### src/rtl/uart_pkg.sv
// Shared types and defaults for the uart transmit arbiter.
// FSM encoding and parameter helpers live here.
package uart_pkg;

  localparam int DEF_NB_DATA        = 32;
  localparam int DEF_N_REQ          = 4;
  localparam int DEF_NB_TIMEOUT     = 20;
  localparam int DEF_TIMEOUT_CYCLES = 1000000;

  typedef enum logic [1:0] {
    IDLE,
    START,
    WAIT_DONE,
    RELEASE
  } state_t;

  function automatic int req_id_width(input int n);
    return (n < 2) ? 1 : $clog2(n);
  endfunction

endpackage

### src/rtl/uart_tx_arbiter_rr_picker.sv
// Round-robin priority picker: first set request bit
// at or above the pointer, wrapping around.
module rr_priority_picker
  import uart_pkg::*;
#(
  parameter int N_REQ     = DEF_N_REQ,
  parameter int NB_REQ_ID = req_id_width(N_REQ)
) (
  input  logic [N_REQ-1:0]     i_req,
  input  logic [NB_REQ_ID-1:0] i_ptr,
  output logic [NB_REQ_ID-1:0] o_winner,
  output logic                 o_valid
);

  logic [NB_REQ_ID-1:0] idx;

  // Scan from farthest to nearest so the nearest set bit wins.
  always_comb begin
    o_winner = '0;
    o_valid  = 1'b0;
    idx      = '0;
    for (int i = N_REQ - 1; i >= 0; i--) begin
      idx = i_ptr + NB_REQ_ID'(i);
      if (i_req[idx]) begin
        o_winner = idx;
        o_valid  = 1'b1;
      end
    end
  end

endmodule

### src/rtl/uart_tx_arbiter.sv
// Shares one uart_32b transmit path between requesters,
// with round-robin grant, latched data and a watchdog.
module uart_tx_arbiter
  import uart_pkg::*;
#(
  parameter int NB_DATA        = DEF_NB_DATA,
  parameter int N_REQ          = DEF_N_REQ,
  parameter int NB_REQ_ID      = req_id_width(N_REQ),
  parameter int NB_TIMEOUT     = DEF_NB_TIMEOUT,
  parameter int TIMEOUT_CYCLES = DEF_TIMEOUT_CYCLES
) (
  input  logic                     i_clock,
  input  logic                     i_reset,
  input  logic [N_REQ-1:0]         i_req,
  input  logic [N_REQ-1:0]         i_req_mode_32b,
  input  logic [N_REQ*NB_DATA-1:0] i_req_data,
  input  logic                     i_tx_done_8b_pulse,
  input  logic                     i_tx_done_32b_pulse,
  output logic [NB_DATA-1:0]       o_tx_data,
  output logic                     o_tx_start_8b,
  output logic                     o_tx_start_32b,
  output logic [N_REQ-1:0]         o_ack,
  output logic                     o_timeout_pulse,
  output logic                     o_busy,
  output logic [NB_REQ_ID-1:0]     o_owner
);

  localparam logic [NB_TIMEOUT-1:0] WDOG_LIM =
    NB_TIMEOUT'(TIMEOUT_CYCLES - 1);

  state_t               state;
  logic [NB_REQ_ID-1:0] rr_ptr;
  logic [NB_REQ_ID-1:0] win;
  logic                 win_valid;
  logic                 mode_32b;
  logic [NB_TIMEOUT-1:0] wdog;
  logic                 done_hit;
  logic                 wdog_hit;
  logic [NB_DATA-1:0]   req_word [N_REQ];

  for (genvar k = 0; k < N_REQ; k++) begin : g_unpack
    assign req_word[k] = i_req_data[k*NB_DATA +: NB_DATA];
  end

  assign done_hit = mode_32b ? i_tx_done_32b_pulse
                             : i_tx_done_8b_pulse;
  assign wdog_hit = (wdog == WDOG_LIM);

  rr_priority_picker #(
    .N_REQ     (N_REQ),
    .NB_REQ_ID (NB_REQ_ID)
  ) u_picker (
    .i_req    (i_req),
    .i_ptr    (rr_ptr),
    .o_winner (win),
    .o_valid  (win_valid)
  );

  // Arbiter FSM with registered pulses, data latch and watchdog.
  always_ff @(posedge i_clock) begin
    if (!i_reset) begin
      state           <= IDLE;
      rr_ptr          <= '0;
      mode_32b        <= 1'b0;
      wdog            <= '0;
      o_tx_data       <= '0;
      o_tx_start_8b   <= 1'b0;
      o_tx_start_32b  <= 1'b0;
      o_ack           <= '0;
      o_timeout_pulse <= 1'b0;
      o_busy          <= 1'b0;
      o_owner         <= '0;
    end else begin
      o_tx_start_8b   <= 1'b0;
      o_tx_start_32b  <= 1'b0;
      o_ack           <= '0;
      o_timeout_pulse <= 1'b0;
      unique case (state)
        IDLE: begin
          if (win_valid) begin
            state          <= START;
            o_owner        <= win;
            o_tx_data      <= req_word[win];
            mode_32b       <= i_req_mode_32b[win];
            o_tx_start_32b <= i_req_mode_32b[win];
            o_tx_start_8b  <= !i_req_mode_32b[win];
            o_busy         <= 1'b1;
          end
        end
        START: begin
          wdog  <= '0;
          state <= WAIT_DONE;
        end
        WAIT_DONE: begin
          if (done_hit) begin
            state          <= RELEASE;
            o_ack[o_owner] <= 1'b1;
          end else if (wdog_hit) begin
            state           <= RELEASE;
            o_ack[o_owner]  <= 1'b1;
            o_timeout_pulse <= 1'b1;
          end else begin
            wdog <= wdog + NB_TIMEOUT'(1);
          end
        end
        RELEASE: begin
          rr_ptr <= o_owner + NB_REQ_ID'(1);
          state  <= IDLE;
          o_busy <= 1'b0;
        end
        default: begin
          state <= IDLE;
        end
      endcase
    end
  end

endmodule

### config.mk
export PLATFORM = ihp-sg13g2
export DESIGN_NAME = uart_tx_arbiter
export DESIGN_NICKNAME = d
export VERILOG_FILES = /design/src/rtl/uart_pkg.sv /design/src/rtl/uart_tx_arbiter_rr_picker.sv /design/src/rtl/uart_tx_arbiter.sv
export SDC_FILE = /design/constraint.sdc
export NUM_CORES = 1
export LEC_CHECK = 0
export BUFFER_PORTS_ARGS = -buffer_cell sg13g2_buf_2
export CORE_MARGIN = 30
export CORE_UTILIZATION = 40
export CTS_CLUSTER_SIZE = 7
export DETAILED_ROUTE_END_ITERATION = 8
export PLACE_DENSITY = 0.69
export REMOVE_ABC_BUFFERS = 1
export SYNTH_ARGS = -nofsm -noshare
export SYNTH_HDL_FRONTEND = slang
export SYNTH_SLANG_ARGS = --single-unit
export TNS_END_PERCENT = 20
### constraint.sdc
create_clock -name i_clock -period 3.6 [get_ports i_clock]
set_input_delay 1.08 -clock i_clock [delete_from_list [all_inputs] [get_ports i_clock]]
set_output_delay 1.08 -clock i_clock [all_outputs]
set_load 0.005 [all_outputs]
==> metrics.md <==
| Metric | Value |
|---|---|
| Fmax | `419 MHz` |
| Via count | `4,813` |
| Initial antenna violation count | `0` |
| Worst-Skew Late Latency | `0.29 ns` |
| Largest area contributor in the netlist | `dfrbpq_1` |
| Crit path launch type | `input port` |
| Worst reg2reg path startpoint | `rr_ptr[0]` |
| Max-fanout violation count | `1` |
| Synthesis-stage register bit count | `67` |
| CP Capture Type | `flip-flop` |
| Final cell count without fillers | `845` |
| Top cells by count, synth | `79 x o21ai_1, 77 x a21oi_1, 75 x nand3_1` |
| Bufs and invs on worst path | `4` |
| I/O pin count | `between 150 and 200` |
| Root Driver | `buf_8` |
| RSZ-0062 raised after global routing | `false` |
| Vias in the first global route | `5,051` |
| PnR worst setup slack | `1.21 ns` |
| Gr ovfl total | `0` |
| Cts repair resizes | `0` |
| CP delay by family, top | `simple AND/OR/NAND/NOR gates` |
| Max Slew Vio Count | `0` |
| Critical R2R Capture | `o_tx_data[29]` |
| Total core area | `19,700 sq um` |
| Maximum VDD drop | `approximately 3.4 mV` |
| Part of the cycle the worst path needs | `0.663` |
| Max_slew headroom | `0.755` |
| CTS clk-pin slew, worst paths | `about 0.030 ns` |
| Placer Congestion | `0.626` |
| Site row count | `37` |
| Share of layout cells above drive strength 1 | `0.251` |
| First-pass GRT wire length | `approximately 35 mm` |
| Reg2Reg Setup Slack | `1.90 ns` |
| Area contributors post-synth | `dfrbpq_1 41%, o21ai_1 9.0%, a21oi_1 8.8%` |
| Status | `complete, but fails checks` |
| Cells after synthesis | `557` |
| Fill count | `1,134` |
| GRT Total Usage | `0.0777` |
| CTS tree | `done` |
| Mapped Area | `between 7000 and 8000 sq um` |
| Max Fanout on Critical Path | `8` |
| Grt Metal4 use | `0.00189` |
| TritonCTS Buffers | `17` |
| H-tree depth | `4` |
| Largest net degree at the start of global routing | `17` |
| Crit path capture | `o_tx_data[29]` |
| CP Cell Sequence | `buf_2 -> nor2b_1 -> nor4_1 -> buf_8 -> buf_2 -> buf_2 -> o21ai_1 -> a21oi_1 -> or3_1` |
| Clock Tree Buf Depth | `2` |
| 1st-iter DRT viols | `333` |
| P_leak | `roughly 610 nW` |
| Gr busiest metal | `Metal2` |
| CTS Sinks | `67` |
| Die width | `slightly above 200 microns` |
| N_taps | `0` |
| Post-route ant nets | `0` |
| Sequential element share of the synthesized area | `0.412` |
| Actual slew at the worst max-slew pin | `0.614 ns` |
| Die Y | `201 microns` |
| Port Buffer Count | `181` |
| Most common cell in the netlist | `o21ai_1` |
| CP max-delay cell | `nor4_1` |
| Worst min path class | `reg -> reg` |
| PwrDens | `between 200 and 250 nW/um^2` |
| Crit. path cell count | `9` |
| Worst Path Class, Setup | `in -> reg` |
| Die Area | `40,400 sq um` |
| Metal3 usage | `0.134` |
| Failing checks | `fanout limit` |
| Post-DP HPWL | `19.6 mm` |
| DR DRC count | `0` |
| ANT cells | `0` |
| Share of the synthesized area in the top cell type | `0.412` |
| Fin crit period | `2.39 ns` |
| Drt via density | `5.70` |
| CTS hold repair buffers | `0` |
| Synth warn | `1` |
| Max Cap Viol | `0` |
| Setup WS pre-CTS | `a little over 0.9 ns` |
| Critical path arrival | `between 2 and 3 ns` |
| Required @ worst endpoint | `3.77 ns` |
| First-pass iteration count of the detailed router | `4` |
| Nets | `974` |
| P&R area growth vs syn | `37.5%` |
| Avg WL per Cell | `around 28 microns` |
| Fin. Hold Viols | `0` |
| Clk_skew | `0.00648 ns` |
| Avg Cell Area, Syn | `14.3 sq um` |
| Setup crit start | `i_req[2]` |
| Final-report setup violation count | `0` |
| Cell mode on critical path | `buf_2` |
| Metal2 usage | `0.179` |
| Starting Density | `0.405` |
| Dominant synthesized flop cell | `dfrbpq_1` |
| # Post-CTS Setup Buffers | `0` |
| Placed cells | `815` |
| Post-synthesis cell type count | `37` |
| Worst Reg-to-Reg Cells | `8` |
| Slowest stage delay, CP | `0.52 ns` |
| Drt total wl | `23.5 mm` |
cell type report:
| class | count | area [sq um] | area share |
|---|---|---|---|
| multi-input combinational | 424 | 4150 | 0.379 |
| sequential | 67 | 3280 | 0.300 |
| timing repair buffer | 246 | 2140 | 0.196 |
| clock buffer | 17 | 749 | 0.0685 |
| tie | 67 | 486 | 0.0444 |
| clock inverter | 13 | 70.8 | 0.00647 |
| inverter | 11 | 61.7 | 0.00564 |
metrics by stage:
| step | util | setup TNS (ns) | hold slack [ns] | area (sq um) | total power [mW] |
|---|---|---|---|---|---|
| floorplan | - | -32.25 | 0.274 | 7980 | 1.32 |
| global placement | 0.515 | 0 | 0.300 | 10100 | 1.49 |
| detailed placement | 0.515 | 0 | 0.305 | 10100 | 1.50 |
| CTS | 0.556 | 0 | 0.313 | 10900 | 2.47 |
| global route | 0.556 | 0 | 0.339 | 10900 | 2.54 |
| finish | 0.556 | 0 | 0.310 | 10900 | 2.44 |
where the power goes:
group	internal, mW	total, mW	switching [mW]
sequential	1.11	1.14	0.0276
clock	0.674	0.953	0.278
combinational	0.163	0.352	0.190
total	1.95	2.44	0.496
cells in the final DEF, fill, tap and decap left out, drive strengths merged, types with 2 or more instances in the layout:
master / instances
or3: 38
or4: 3
and4: 2
mux2: 8
and2: 42
tiehi: 67
nor2b: 6
nor2: 29
dfrbpq: 67
xor2: 3
or2: 2
buf: 263
nand3: 75
inv: 24
nand2: 12
nand2b: 7
nor4: 6
nor3: 15
nand3b: 2
a21oi: 79
o21ai: 79
and3: 2
a21o: 3
nand4: 8
logic make-up after synthesis:
logic type,after synthesis,share of synthesized area
and+or+nand+nor,249,0.303
AOI/OAI and AO/OA,162,0.188
DFF,67,0.412
buffers and inverters,65,0.0654
muxes,9,0.0230
xor gates and xnor gates,4,0.00729
other,1,0.000912
layer usage:
| layer | part of all wire | routed length (microns) |
|---|---|---|
| Metal3 | 0.48 | 11300 |
| Metal5 | 0 | 0 |
| Metal2 | 0.49 | 11600 |
| Metal4 | 0.029 | 687 |
worst min-delay path by stage:
stage | start | to | depth (start not counted)
after floorplan | wdog[19] | wdog[19] | 2
after global placement | wdog[19] | wdog[19] | 2
after detailed placement | wdog[19] | wdog[19] | 2
after CTS | wdog[19] | wdog[19] | 2
after global routing | wdog[15] | wdog[15] | 2
final | wdog[19] | wdog[19] | 2
tightest hold or removal path, delay by kind of cell, from the launching register on:
kind | cells | cell delay (ns)
AND/OR/NAND/NOR | 1 | 0.04
AO/OA/AOI/OAI | 1 | 0.04
flip-flops | 1 | 0.18
registers in the layout, indices dropped and copies added, names as in the netlist:
register         flops
o_busy               1
state                2
o_owner              2
wdog                20
o_ack                4
o_tx_start_8b        1
o_tx_start_32b       1
o_timeout_pulse      1
mode_32b             1
o_tx_data           32
rr_ptr               2
Note: power is estimated with default switching activity, not from simulation.
